## config.mk

```make
export PLATFORM = asap7
export DESIGN_NAME = irq_ctrl_flat
export DESIGN_NICKNAME = d
export VERILOG_FILES = /design/src/rtl/irq_ctrl_pkg.sv /design/src/rtl/irq_ctrl_if.sv /design/src/rtl/irq_prio_enc.sv /design/src/rtl/irq_ctrl.sv /design/src/flat_wrapper.sv
export SDC_FILE = /design/constraint.sdc
export NUM_CORES = 1
export LEC_CHECK = 0
export BUFFER_PORTS_ARGS = -buffer_cell BUFx2_ASAP7_75t_R
export CAP_MARGIN = 20
export CORE_MARGIN = 1
export CORE_UTILIZATION = 34
export CORNER = WC
export DETAILED_ROUTE_END_ITERATION = 12
export MAX_ROUTING_LAYER = M5
export PLACE_DENSITY = 0.55
export SLEW_MARGIN = 5
export SYNTH_ARGS = -nofsm -noshare
export SYNTH_HDL_FRONTEND = slang
export SYNTH_SLANG_ARGS = --single-unit
export TNS_END_PERCENT = 5
```

## constraint.sdc

```tcl
# times in ps, capacitances in fF
create_clock -name clk -period 485 [get_ports clk]
set_input_delay 72.75 -clock clk [delete_from_list [all_inputs] [get_ports clk]]
set_output_delay 72.75 -clock clk [all_outputs]
set_load 3 [all_outputs]
```

## src/rtl/irq_ctrl_pkg.sv

```systemverilog
// Shared definitions for the interrupt controller: enable levels and FSM states.
package irq_ctrl_pkg;

  localparam logic ENABLE  = 1'b1;
  localparam logic DISABLE = 1'b0;

  // IRQ_IDLE: nothing presented. IRQ_REQ: irq_id frozen and offered to the core.
  typedef enum logic {
    IRQ_IDLE = 1'b0,
    IRQ_REQ  = 1'b1
  } irq_state_e;

endpackage

```

## src/rtl/irq_ctrl_if.sv

```systemverilog
// Bundle between the CP0 Status/Cause side, the pipeline and the interrupt controller.
interface irq_ctrl_if #(
  parameter int NUM_SRC = 8,
  parameter int ID_W    = 3
);

  logic [NUM_SRC-1:0] src_i;
  logic [NUM_SRC-1:0] sw_set;
  logic [NUM_SRC-1:0] im;
  logic               ie;
  logic               ack;
  logic               eoi;
  logic               irq_o;
  logic [ID_W-1:0]    irq_id;
  logic [NUM_SRC-1:0] ip;
  logic [NUM_SRC-1:0] isr;

  // Core/CP0 side drives requests, masks and handshake pulses.
  modport master (
    output src_i, sw_set, im, ie, ack, eoi,
    input  irq_o, irq_id, ip, isr
  );

  // Controller side.
  modport slave (
    input  src_i, sw_set, im, ie, ack, eoi,
    output irq_o, irq_id, ip, isr
  );

endinterface

```

## src/rtl/irq_prio_enc.sv

```systemverilog
// Priority encoder: reports whether any bit is set and the index of the highest one.
module irq_prio_enc #(
  parameter int NUM_SRC = 8,
  parameter int ID_W    = 3
) (
  input  logic [NUM_SRC-1:0] vec,
  output logic               vld,
  output logic [ID_W-1:0]    id
);

  // Scan upward so the last (highest) set index wins.
  always_comb begin
    // NOTE: every output gets a default before the loop, otherwise an all-zero
    // input would leave id unassigned and infer a latch.
    vld = 1'b0;
    id  = '0;
    for (int i = 0; i < NUM_SRC; i++) begin
      if (vec[i]) begin
        vld = 1'b1;
        id  = ID_W'(i);
      end
    end
  end

endmodule

```

## src/rtl/irq_ctrl.sv

```systemverilog
// Interrupt controller: pending latch, masking, nested in-service tracking and a
// registered request/acknowledge handshake towards the core.
module irq_ctrl
  import irq_ctrl_pkg::*;
#(
  parameter int                 NUM_SRC   = 8,
  parameter int                 ID_W      = 3,
  parameter logic [NUM_SRC-1:0] EDGE_MASK = NUM_SRC'(8'b1100_0000)
) (
  input  logic     clk,
  input  logic     rst,
  irq_ctrl_if.slave bus
);

  irq_state_e         state, state_next;
  logic [NUM_SRC-1:0] src_q;
  logic [NUM_SRC-1:0] ip_q, ip_next;
  logic [NUM_SRC-1:0] isr_q, isr_next;
  logic               irq_q, irq_d;
  logic [ID_W-1:0]    id_q, id_d;

  logic [NUM_SRC-1:0] rise, set, clr, cand;
  logic               c_vld, s_vld;
  logic [ID_W-1:0]    c_id, s_id;
  logic               go, go_frozen, take;

  assign rise = bus.src_i & ~src_q;
  assign set  = ((EDGE_MASK & rise) | (~EDGE_MASK & bus.src_i)) | bus.sw_set;
  assign cand = ip_q & bus.im;
  assign take = bus.ack && (state == IRQ_REQ);

  irq_prio_enc #(.NUM_SRC(NUM_SRC), .ID_W(ID_W)) u_cand_enc (
    .vec (cand),
    .vld (c_vld),
    .id  (c_id)
  );

  irq_prio_enc #(.NUM_SRC(NUM_SRC), .ID_W(ID_W)) u_isr_enc (
    .vec (isr_q),
    .vld (s_vld),
    .id  (s_id)
  );

  // Only a strictly higher priority than anything in service may be presented.
  assign go        = bus.ie && c_vld && (!s_vld || (c_id > s_id));
  assign go_frozen = bus.ie && cand[id_q];

  // Pending bits: set terms win over the acknowledge clear so held levels re-pend.
  always_comb begin
    clr = '0;
    if (take) clr[id_q] = 1'b1;
    ip_next = set | (ip_q & ~clr);
  end

  // In-service bits: end-of-interrupt retires the top level before ack adds one.
  always_comb begin
    isr_next = isr_q;
    if (bus.eoi && s_vld) isr_next[s_id] = 1'b0;
    if (take)             isr_next[id_q] = 1'b1;
  end

  // Handshake FSM next state; irq_id is captured on entry to IRQ_REQ and held.
  always_comb begin
    state_next = state;
    irq_d      = DISABLE;
    id_d       = id_q;
    case (state)
      IRQ_IDLE: begin
        if (go) begin
          state_next = IRQ_REQ;
          irq_d      = ENABLE;
          id_d       = c_id;
        end
      end
      IRQ_REQ: begin
        irq_d = ENABLE;
        if (bus.ack || !go_frozen) begin
          state_next = IRQ_IDLE;
          irq_d      = DISABLE;
        end
      end
    endcase
  end

  // State register; synchronous reset clears everything on the reset edge.
  always_ff @(posedge clk) begin
    if (rst) begin
      state <= IRQ_IDLE;
      src_q <= '0;
      ip_q  <= '0;
      isr_q <= '0;
      irq_q <= DISABLE;
      id_q  <= '0;
    end else begin
      // NOTE: non-blocking assignments so every register samples pre-edge values.
      state <= state_next;
      src_q <= bus.src_i;
      ip_q  <= ip_next;
      isr_q <= isr_next;
      irq_q <= irq_d;
      id_q  <= id_d;
    end
  end

  assign bus.irq_o  = irq_q;
  assign bus.irq_id = id_q;
  assign bus.ip     = ip_q;
  assign bus.isr    = isr_q;

endmodule

```

## src/flat_wrapper.sv

```systemverilog
// flat-port wrapper written by rule: the top's interface ports become plain ports
module irq_ctrl_flat import irq_ctrl_pkg::*;
#(
  parameter int                 NUM_SRC   = 8,
  parameter int                 ID_W      = 3,
  parameter logic [NUM_SRC-1:0] EDGE_MASK = NUM_SRC'(8'b1100_0000)
)
  (clk, rst, bus_src_i, bus_sw_set, bus_im, bus_ie, bus_ack, bus_eoi, bus_irq_o, bus_irq_id, bus_ip, bus_isr);
  irq_ctrl_if #(.NUM_SRC(NUM_SRC), .ID_W(ID_W)) bus_i ();
  input  logic clk;
  input  logic rst;
  input wire logic [$bits(bus_i.src_i)-1:0] bus_src_i;
  input wire logic [$bits(bus_i.sw_set)-1:0] bus_sw_set;
  input wire logic [$bits(bus_i.im)-1:0] bus_im;
  input wire logic [$bits(bus_i.ie)-1:0] bus_ie;
  input wire logic [$bits(bus_i.ack)-1:0] bus_ack;
  input wire logic [$bits(bus_i.eoi)-1:0] bus_eoi;
  output wire logic [$bits(bus_i.irq_o)-1:0] bus_irq_o;
  output wire logic [$bits(bus_i.irq_id)-1:0] bus_irq_id;
  output wire logic [$bits(bus_i.ip)-1:0] bus_ip;
  output wire logic [$bits(bus_i.isr)-1:0] bus_isr;
  assign bus_i.src_i = bus_src_i;
  assign bus_i.sw_set = bus_sw_set;
  assign bus_i.im = bus_im;
  assign bus_i.ie = bus_ie;
  assign bus_i.ack = bus_ack;
  assign bus_i.eoi = bus_eoi;
  assign bus_irq_o = bus_i.irq_o;
  assign bus_irq_id = bus_i.irq_id;
  assign bus_ip = bus_i.ip;
  assign bus_isr = bus_i.isr;
  irq_ctrl #(.NUM_SRC(NUM_SRC), .ID_W(ID_W), .EDGE_MASK(EDGE_MASK)) u_core (.clk(clk), .rst(rst), .bus(bus_i));
endmodule
```

==> results of run 1 <==
[final cells by class]
type | instances | area (µm²)
Fill cell | 298 | 30.4
Inverter | 27 | 1.44
Clock buffer | 4 | 0.335
Timing Repair Buffer | 51 | 3.72
Sequential cell | 22 | 6.42
Tap cell | 54 | 1.57
Multi-Input combinational cell | 101 | 10.4
[cells in the final DEF (no fill, tap or decap)]
| master | instances |
|---|---|
| AND3x1 | 6 |
| OR2x2 | 2 |
| DFFHQNx1 | 22 |
| AO31x2 | 1 |
| AO22x2 | 2 |
| OA211x2 | 5 |
| AND4x1 | 1 |
| INVx1 | 17 |
| AOI22x1 | 1 |
| OAI21x1 | 1 |
| AO21x1 | 17 |
| AO222x2 | 1 |
| OA21x2 | 6 |
| AO32x1 | 2 |
| AOI21x1 | 9 |
| OR5x1 | 1 |
| OR4x1 | 2 |
| INVx2 | 8 |
| NOR2x1 | 7 |
| OR3x1 | 10 |
| AO221x1 | 4 |
| INVx4 | 1 |
| NAND2x1 | 7 |
| BUFx4f | 1 |
| AND2x2 | 12 |
| AO22x1 | 1 |
| AOI211x1 | 3 |
| BUFx2 | 54 |
| INVx8 | 1 |
[routing by layer]
layer | global-route usage (%) | vias to the layer above
M1 | - | 638
M2 | 13.8 | 805
M3 | 11.8 | 83
M4 | 2.02 | 34
M5 | 3.07 | 0
M6 | - | 0
M7 | - | -
[kinds of logic (layout without fill, tap and decap cells)]
| family | after synthesis | in the layout | synth area share, % |
|---|---|---|---|
| flip-flops | 22 | 22 | 33.4 |
| buffers and inverters | 34 | 82 | 12.4 |
| AO/OA/AOI/OAI | 53 | 53 | 32.1 |
| AND/OR/NAND/NOR | 48 | 48 | 22.2 |
[through the flow]
stage	util [%]	std cells	setup WS (ps)
2_1_floorplan	-	157	56.2
3_3_place_gp	43.4	255	55.5
3_5_place_dp	43.4	255	46.3
4_1_cts	44.0	259	42.0
5_1_grt	44.0	259	31.6
6_report	44.0	259	41.6
[worst reg2reg max path: stages (launching register included)]
cell and delay, ps:
DFFHQNx1 133, BUFx2 64, AO21x1 35, OAI21x1 18
AO222x2 60, OA21x2 38, OR4x1 61, AOI21x1 19
[path summary, 6_finish.rpt]
kind	start	to	slack, ps	cells past startpoint
worst min-delay path	bus_src_i[7]	u_core.src_q[7]$_SDFF_PP0_	23	2
worst max register to register	u_core.bus.irq_id[1]$_SDFFE_PP0P_	u_core.state$_SDFF_PP0_	42	7
worst min register to register	u_core.bus.isr[3]$_SDFF_PP0_	u_core.bus.isr[3]$_SDFF_PP0_	106	2
worst max-delay path	u_core.bus.irq_id[1]$_SDFFE_PP0P_	u_core.state$_SDFF_PP0_	42	7
[sequential cells by signal (all words and copies together), names as in the netlist]
name               cells
u_core.bus.ip          8
u_core.state           1
u_core.bus.isr         8
u_core.src_q           2
u_core.bus.irq_id      3
[power groups by stage]
stage | Sequential, mW | Clock (mW) | Combinational (mW)
3_5_place_dp | 0.0486 | 0 | 0.0273
2_1_floorplan | 0.0476 | 0 | 0.0230
3_3_place_gp | 0.0486 | 0 | 0.0272
6_report | 0.0469 | 0.0210 | 0.0273
5_1_grt | 0.0471 | 0.0225 | 0.0287
4_1_cts | 0.0469 | 0.0214 | 0.0274
==> impl_metrics.json, run 1 <==
{
  "dr_wl_m4_um": 32,
  "swShare_pct": 30.6,
  "critPathCaptureType": "register",
  "fin_skew_ps": 7.44,
  "seq_area_frac_synth_pct": 33.4,
  "floorplan.rows": 27,
  "post-route-period-util_pct": 91.4,
  "dieArea_um2": 90.6,
  "p_leak_nw": 287,
  "synth_nets": 186,
  "numCtsBuffers": 3,
  "status": "finished clean",
  "tns_ps": 0,
  "grt_remaining_overflow": 0,
  "setup_viol": 0,
  "dpl-instance-area_um2": 23.6,
  "clk_pin_slew_ps": 61,
  "hold_ws_ps": 22.7,
  "vias_per_cell": 6.02,
  "fin_area_um2": 23.9,
  "critPathMaxStageDelay_ps": 133,
  "drv_slew": 0,
  "critPathRequiredTime_ps": 542,
  "crit_arrival_ps": 500,
  "hold_viol_final": 0,
  "routedWlPerCell_um": 1.70,
  "relSlewSlack_pct": 62.1,
  "ys_warn_count": 1,
  "cts_root_buf": "BUFx2",
  "drc": 0,
  "gp_congestion": 0.597,
  "fin_crit_ps": 443,
  "drive_above_1_share_pct": 45.9,
  "post-cts-setup-buffers": 0,
  "synth_most_common_cell": "DFFHQNx1",
  "maxCapViolations": 0,
  "rsz0062_at_grt": "no",
  "synth_area_um2": 19.2,
  "ys_seq_elements": 22,
  "crit_type": "register to register",
  "dr.max_layer_used": "M5",
  "synth.avg_cell_area_um2": 0.122,
  "synthCells": 157,
  "grt_pass1_vias": 1526,
  "area_delta_synth_final_pct": 24.4,
  "ys_types": 31,
  "yosys-top-cells-area": "DFFHQNx1, AO21x1, AND2x2",
  "antenna_cells": 0,
  "power.total_uw": 95.2,
  "tightest_slew_ps": 121,
  "async_flop_share_pct": 0,
  "max_freq_ghz": 2.26,
  "fp.dieW_um": 9.52,
  "hold_class": "input pin to register",
  "drt_iter0_drc": 29,
  "cp_max_fo": 7,
  "grt.total_usage_pct": 8.17,
  "dr_wl_m3_um": 200,
  "cts-resized-gates": 0,
  "routed_wl_um": 441,
  "crit_path_start_kind": "register",
  "critPathBufInv": 1,
  "worstPathCellList": "BUFx2, AO21x1, OAI21x1, AO222x2, OA21x2, OR4x1, AOI21x1",
  "dr.pass1.iters": 3,
  "yosys.area.top_type": "DFFHQNx1",
  "fin_nets": 235,
  "ir_worst_vdd_uv": 963,
  "vias": 1560,
  "dp_hpwl_um": 365,
  "cts_tree": "done",
  "p_per_area_mw_per_mm2": 3980,
  "yosys.area.top_type_share_pct": 33.4,
  "cts_sinks": 22,
  "clk_latency_ps": 72,
  "start_util_pct": 35.4,
  "core_um2": 54.3,
  "slowest_stage": "DFFHQNx1",
  "pwr-share-comb_pct": 28.7,
  "grt_first_pass_wirelength_um": 703,
  "port_buffers": 48,
  "wl_m2_um": 175,
  "crit_family": "compound AO/OA/AOI/OAI gates",
  "ys.flop_type": "DFFHQNx1",
  "cts_buffer_depth": 2,
  "fp.dieH_um": 9.52,
  "switchingPower_uw": 29.1,
  "p_int_uw": 65.8,
  "seq_power_share_pct": 49.3,
  "io_pins": 49,
  "holdBufCountCts": 0,
  "synthTopCellsByCount": "DFFHQNx1, AO21x1, INVx1, AND2x2, OR3x1",
  "postRouteAntennaNets": 0,
  "cts-htree-levels": 1,
  "grt_max_degree": 14,
  "power.share.clock_pct": 22.1
}
Note: power is estimated with default switching activity, not from simulation.
==> run 2, diff against run 1 <==
Settings changed: PLACE_DENSITY 0.55 to 0.59.
==> run 2 against run 1 <==
Die area stayed put. Cell area is the same. First-iteration DRC count is 69% lower. Fmax down 0.88%. Register-to-register slack lost 4 ps. Setup slack worse by 3.9 ps. Clock power barely moved. Clock skew up 0.65 ps. Sequential share of layout area is the same. Largest cell class unchanged. Highest routed layer unchanged.
==> impl_metrics.json, run 2 (same netlist as run 1, synthesis figures left out) <==
{
  "floorplan.rows": 27,
  "layout_commonest_cell": "BUFx2",
  "worst-path-stages": 7,
  "grt_pass1_vias": 1529,
  "critPathRequiredTime_ps": 543,
  "crit_family": "simple AND/OR/NAND/NOR gates",
  "rsz0062_at_grt": "no",
  "drc": 0,
  "holdBufCountCts": 0,
  "dr.pass1.iters": 3,
  "crit_type": "register to register",
  "gp_congestion": 0.537,
  "fill_cells": 307,
  "drt_iter0_drc": 9,
  "vias": 1573,
  "cts-resized-gates": 0,
  "critPathBufInv": 1,
  "cts-htree-levels": 1,
  "drive_above_1_share_pct": 45.9,
  "routed_wl_um": 440,
  "dieArea_um2": 90.6,
  "crit_path_start_kind": "register",
  "fp.dieW_um": 9.52,
  "reg2reg_to": "u_core.state$_SDFF_PP0_",
  "p_per_area_mw_per_mm2": 3990,
  "worstPathCellList": "BUFx2, AND2x2, OA21x2, OR4x1, OA21x2, OR4x1, AOI21x1",
  "routedWlPerCell_um": 1.70,
  "critPathMaxStageDelay_ps": 130,
  "layout_common_cells": "BUFx2, DFFHQNx1, INVx1, AO21x1, AND2x2",
  "core_um2": 54.3,
  "hold_class": "input pin to register",
  "clk_latency_ps": 73,
  "worstHoldStart": "bus_src_i[7]",
  "dp_hpwl_um": 362,
  "crit_arrival_ps": 505,
  "io_pins": 49,
  "vias_per_cell": 6.07,
  "maxCapViolations": 0,
  "status": "finished clean",
  "cts_root_buf": "BUFx2",
  "port_buffers": 48,
  "fin_crit_ps": 447,
  "tns_ps": 0,
  "antenna_cells": 0,
  "numCtsBuffers": 3,
  "post-route-period-util_pct": 92.2,
  "dpl-instance-area_um2": 23.6,
  "cts_sinks": 22,
  "slowest_stage": "DFFHQNx1",
  "setup_viol": 0,
  "relSlewSlack_pct": 62.4,
  "ff2ff_path_depth": 7,
  "hold_viol_final": 0,
  "critPathCaptureType": "register",
  "rr_startpoint": "u_core.bus.irq_id[1]$_SDFFE_PP0P_",
  "post-cts-setup-buffers": 0,
  "fin_skew_ps": 8.09,
  "holdPathStages": 2,
  "clk_pin_slew_ps": 63,
  "dpl_worst_slack_ps": 45.4,
  "cts_buffer_depth": 2,
  "fin_nets": 235,
  "cp_max_fo": 8,
  "cts_tree": "done",
  "fin_area_um2": 23.9,
  "grt_max_degree": 14,
  "grt_remaining_overflow": 0,
  "grt_first_pass_wirelength_um": 695,
  "start_util_pct": 35.4,
  "ir_worst_vdd_uv": 1130,
  "hold_end": "u_core.src_q[7]$_SDFF_PP0_",
  "p_leak_nw": 287,
  "utilization_pct": 44.0,
  "fp.dieH_um": 9.52,
  "drv_slew": 0,
  "grt.total_usage_pct": 8.04,
  "area_delta_synth_final_pct": 24.4,
  "postRouteAntennaNets": 0,
  "max_freq_ghz": 2.24,
  "rrSetupSlack_ps": 38,
  "tightest_slew_ps": 120,
  "hold_ws_ps": 21.2,
  "worst_slack_ps": 37.6
}
-- run 2: cell counts in the layout (fill, tap and decap cells not counted) --
No cell type changed its count.
-- run 2: worst max-delay path by stage --
stage,startpoint,to,slack [ps]
detailed placement,u_core.bus.irq_id[1]$_SDFFE_PP0P_,u_core.state$_SDFF_PP0_,45
global placement,u_core.bus.irq_id[1]$_SDFFE_PP0P_,u_core.state$_SDFF_PP0_,51
floorplan,u_core.bus.ip[4]$_SDFF_PP0_,u_core.bus.irq_id[0]$_SDFFE_PP0P_,56
global route,u_core.bus.irq_id[1]$_SDFFE_PP0P_,u_core.state$_SDFF_PP0_,30
CTS,u_core.bus.irq_id[1]$_SDFFE_PP0P_,u_core.state$_SDFF_PP0_,40
finish,u_core.bus.irq_id[1]$_SDFFE_PP0P_,u_core.state$_SDFF_PP0_,38
-- run 2: metrics by stage --
step / total power, mW / instances
after floorplan: 0.0706 / 157
after global placement: 0.0761 / 255
after detailed placement: 0.0760 / 255
after CTS: 0.0959 / 259
after global routing: 0.0984 / 259
final: 0.0954 / 259
-- run 2: area by class of cell --
class                      count  area [µm²]  area share, %
multi-input combinational    101        10.4           43.6
sequential                    22        6.42           26.8
timing repair buffer          51        3.72           15.5
tap                           54        1.57           6.58
inverter                      27        1.44           6.03
clock buffer                   4       0.335           1.40
-- run 2: where the power goes --
| group | leakage [nW] | internal (mW) | switching, mW |
|---|---|---|---|
| combinational | 220 | 0.0135 | 0.0135 |
| sequential | 61.7 | 0.0443 | 0.00254 |
| clock | 4.71 | 0.00792 | 0.0133 |
| total | 287 | 0.0658 | 0.0294 |
-- run 2: routing by layer --
| metal | part of all wire (%) | GRT usage, % | vias to the layer above | routed length [µm] |
|---|---|---|---|---|
| M1 | - | - | 638 | - |
| M2 | 40 | 13.4 | 801 | 178 |
| M3 | 46 | 12.1 | 101 | 203 |
| M4 | 6.6 | 1.93 | 33 | 29 |
| M5 | 6.4 | 2.64 | 0 | 28 |
| M6 | 0 | - | 0 | 0 |
| M7 | 0 | - | - | 0 |
==> run 3, diff against run 2 <==
Settings changed: PLACE_DENSITY 0.59 to 0.58.
==> run 3 against run 2 <==
Setup slack worse by 1.3 ps. Fmax down 0.28%. Clock skew down 2.0 ps. Sequential share of layout area up 0.13 points. Critical endpoint unchanged.
==> impl_metrics.json, run 3 (same netlist as run 1, synthesis figures left out) <==
{
  "status": "finished clean",
  "hold_class": "input pin to register",
  "post-route-period-util_pct": 92.5,
  "drt_iter0_drc": 22,
  "max_freq_ghz": 2.23,
  "routedWlPerCell_um": 1.69,
  "core_um2": 54.3,
  "area_delta_synth_final_pct": 23.8,
  "critPathCaptureType": "register",
  "vias": 1514,
  "grt.total_usage_pct": 8.20,
  "maxCapViolations": 0,
  "p_per_area_mw_per_mm2": 3830,
  "p_leak_nw": 285,
  "antenna_cells": 0,
  "dr.pass1.iters": 3,
  "crit_arrival_ps": 496,
  "layout_commonest_cell": "BUFx2",
  "grt_pass1_vias": 1573,
  "cts-htree-levels": 1,
  "grt_remaining_overflow": 0,
  "clk_latency_ps": 69,
  "critPathBufInv": 1,
  "dieArea_um2": 90.6,
  "reg2reg_to": "u_core.state$_SDFF_PP0_",
  "rsz0062_at_grt": "no",
  "rr_startpoint": "u_core.bus.irq_id[1]$_SDFFE_PP0P_",
  "hold_viol_final": 0,
  "critPathMaxStageDelay_ps": 126,
  "fin_crit_ps": 449,
  "floorplan.rows": 27,
  "numCtsBuffers": 3,
  "crit_path_start_kind": "register",
  "dp_hpwl_um": 361,
  "crit_family": "simple AND/OR/NAND/NOR gates",
  "tightest_slew_ps": 122,
  "crit_type": "register to register",
  "setup_viol": 0,
  "fin_skew_ps": 6.11,
  "holdBufCountCts": 0,
  "worst-path-stages": 7,
  "drive_above_1_share_pct": 45.6,
  "relSlewSlack_pct": 61.8,
  "layout_common_cells": "BUFx2, DFFHQNx1, INVx1, AO21x1, AND2x2",
  "stdcell_count": 258,
  "cts_root_buf": "BUFx2",
  "critPathRequiredTime_ps": 533,
  "fp.dieW_um": 9.52,
  "rrSetupSlack_ps": 36,
  "grt_first_pass_wirelength_um": 719,
  "cts-resized-gates": 0,
  "gp_congestion": 0.540,
  "routed_wl_um": 437,
  "clk_pin_slew_ps": 55,
  "cp_max_fo": 8,
  "ir_worst_vdd_uv": 981,
  "tns_ps": 0,
  "cts_sinks": 22,
  "worstPathCellList": "BUFx2, AND2x2, OA21x2, OR4x1, OA21x2, OR4x1, AOI21x1",
  "drc": 0,
  "slowest_stage": "DFFHQNx1",
  "io_pins": 49,
  "postRouteAntennaNets": 0,
  "fp.dieH_um": 9.52,
  "drv_slew": 0,
  "cts_tree": "done",
  "grt_max_degree": 14,
  "cts_buffer_depth": 2,
  "ff2ff_path_depth": 7,
  "dpl.cell_count": 255,
  "endpoint": "u_core.state$_SDFF_PP0_",
  "crit_start": "u_core.bus.irq_id[1]$_SDFFE_PP0P_",
  "fill_cells": 304,
  "post-cts-setup-buffers": 0,
  "fin_nets": 235,
  "port_buffers": 48,
  "start_util_pct": 35.4,
  "vias_per_cell": 5.87
}
==> run 3: changes by cell type in the layout (fill, tap and decap cells not counted) <==
| cell | change |
|---|---|
| BUFx4f | -1 |
==> run 3: cell type report <==
cell class | count | area, µm² | area share (%)
repair buffers | 51 | 3.72 | 15.6
clock buffers | 3 | 0.219 | 0.919
well taps | 54 | 1.57 | 6.61
multi-input cells | 101 | 10.4 | 43.8
inverters | 27 | 1.44 | 6.06
flip-flops and latches | 22 | 6.42 | 26.9
==> run 3: how the worst min path moves through the flow <==
stage                                             from                      endpoint  slack (ps)  depth (start not counted)
after floorplan                           bus_src_i[6]    u_core.src_q[6]$_SDFF_PP0_          84                          1
after detailed placement  u_core.bus.isr[3]$_SDFF_PP0_  u_core.bus.isr[3]$_SDFF_PP0_         105                          2
after global placement    u_core.bus.isr[3]$_SDFF_PP0_  u_core.bus.isr[3]$_SDFF_PP0_         105                          2
after global routing                      bus_src_i[7]    u_core.src_q[7]$_SDFF_PP0_          22                          2
final                                     bus_src_i[7]    u_core.src_q[7]$_SDFF_PP0_          28                          2
after CTS                                 bus_src_i[6]    u_core.src_q[6]$_SDFF_PP0_          26                          2
==> run 3: power by group <==
group	total [mW]	internal, mW	switching [mW]
Combinational	0.0273	0.0135	0.0135
Clock	0.0170	0.00503	0.0119
Sequential	0.0469	0.0443	0.00251
==> run 3: worst reg2reg max path: cells and delay by family, from the launching register on <==
family,cells,stage delay (ps)
AND/OR/NAND/NOR,3,161
flip-flops,1,126
AO/OA/AOI/OAI,3,76
buffers and inverters,1,63
==> run 3: per-layer routing <==
| layer | wire length, µm | share of wire (%) | GRT usage, % |
|---|---|---|---|
| M7 | 0 | 0 | - |
| M6 | 0 | 0 | - |
| M5 | 24 | 5.5 | 1.97 |
| M4 | 27 | 6.2 | 2.11 |
| M3 | 197 | 45 | 12.4 |
| M2 | 188 | 43 | 14.1 |
==> run 3: stage by stage <==
step	worst slack [ps]	util [%]	cell area, µm²	hold WS [ps]	power [mW]
after detailed placement	46.4	43.4	23.6	105	0.0759
after global routing	28.3	43.8	23.8	22.5	0.0943
after floorplan	56.2	-	19.2	83.7	0.0706
after CTS	37.4	43.8	23.8	25.9	0.0918
after global placement	50.7	43.4	23.6	105	0.0761
final	36.3	43.8	23.8	27.6	0.0911
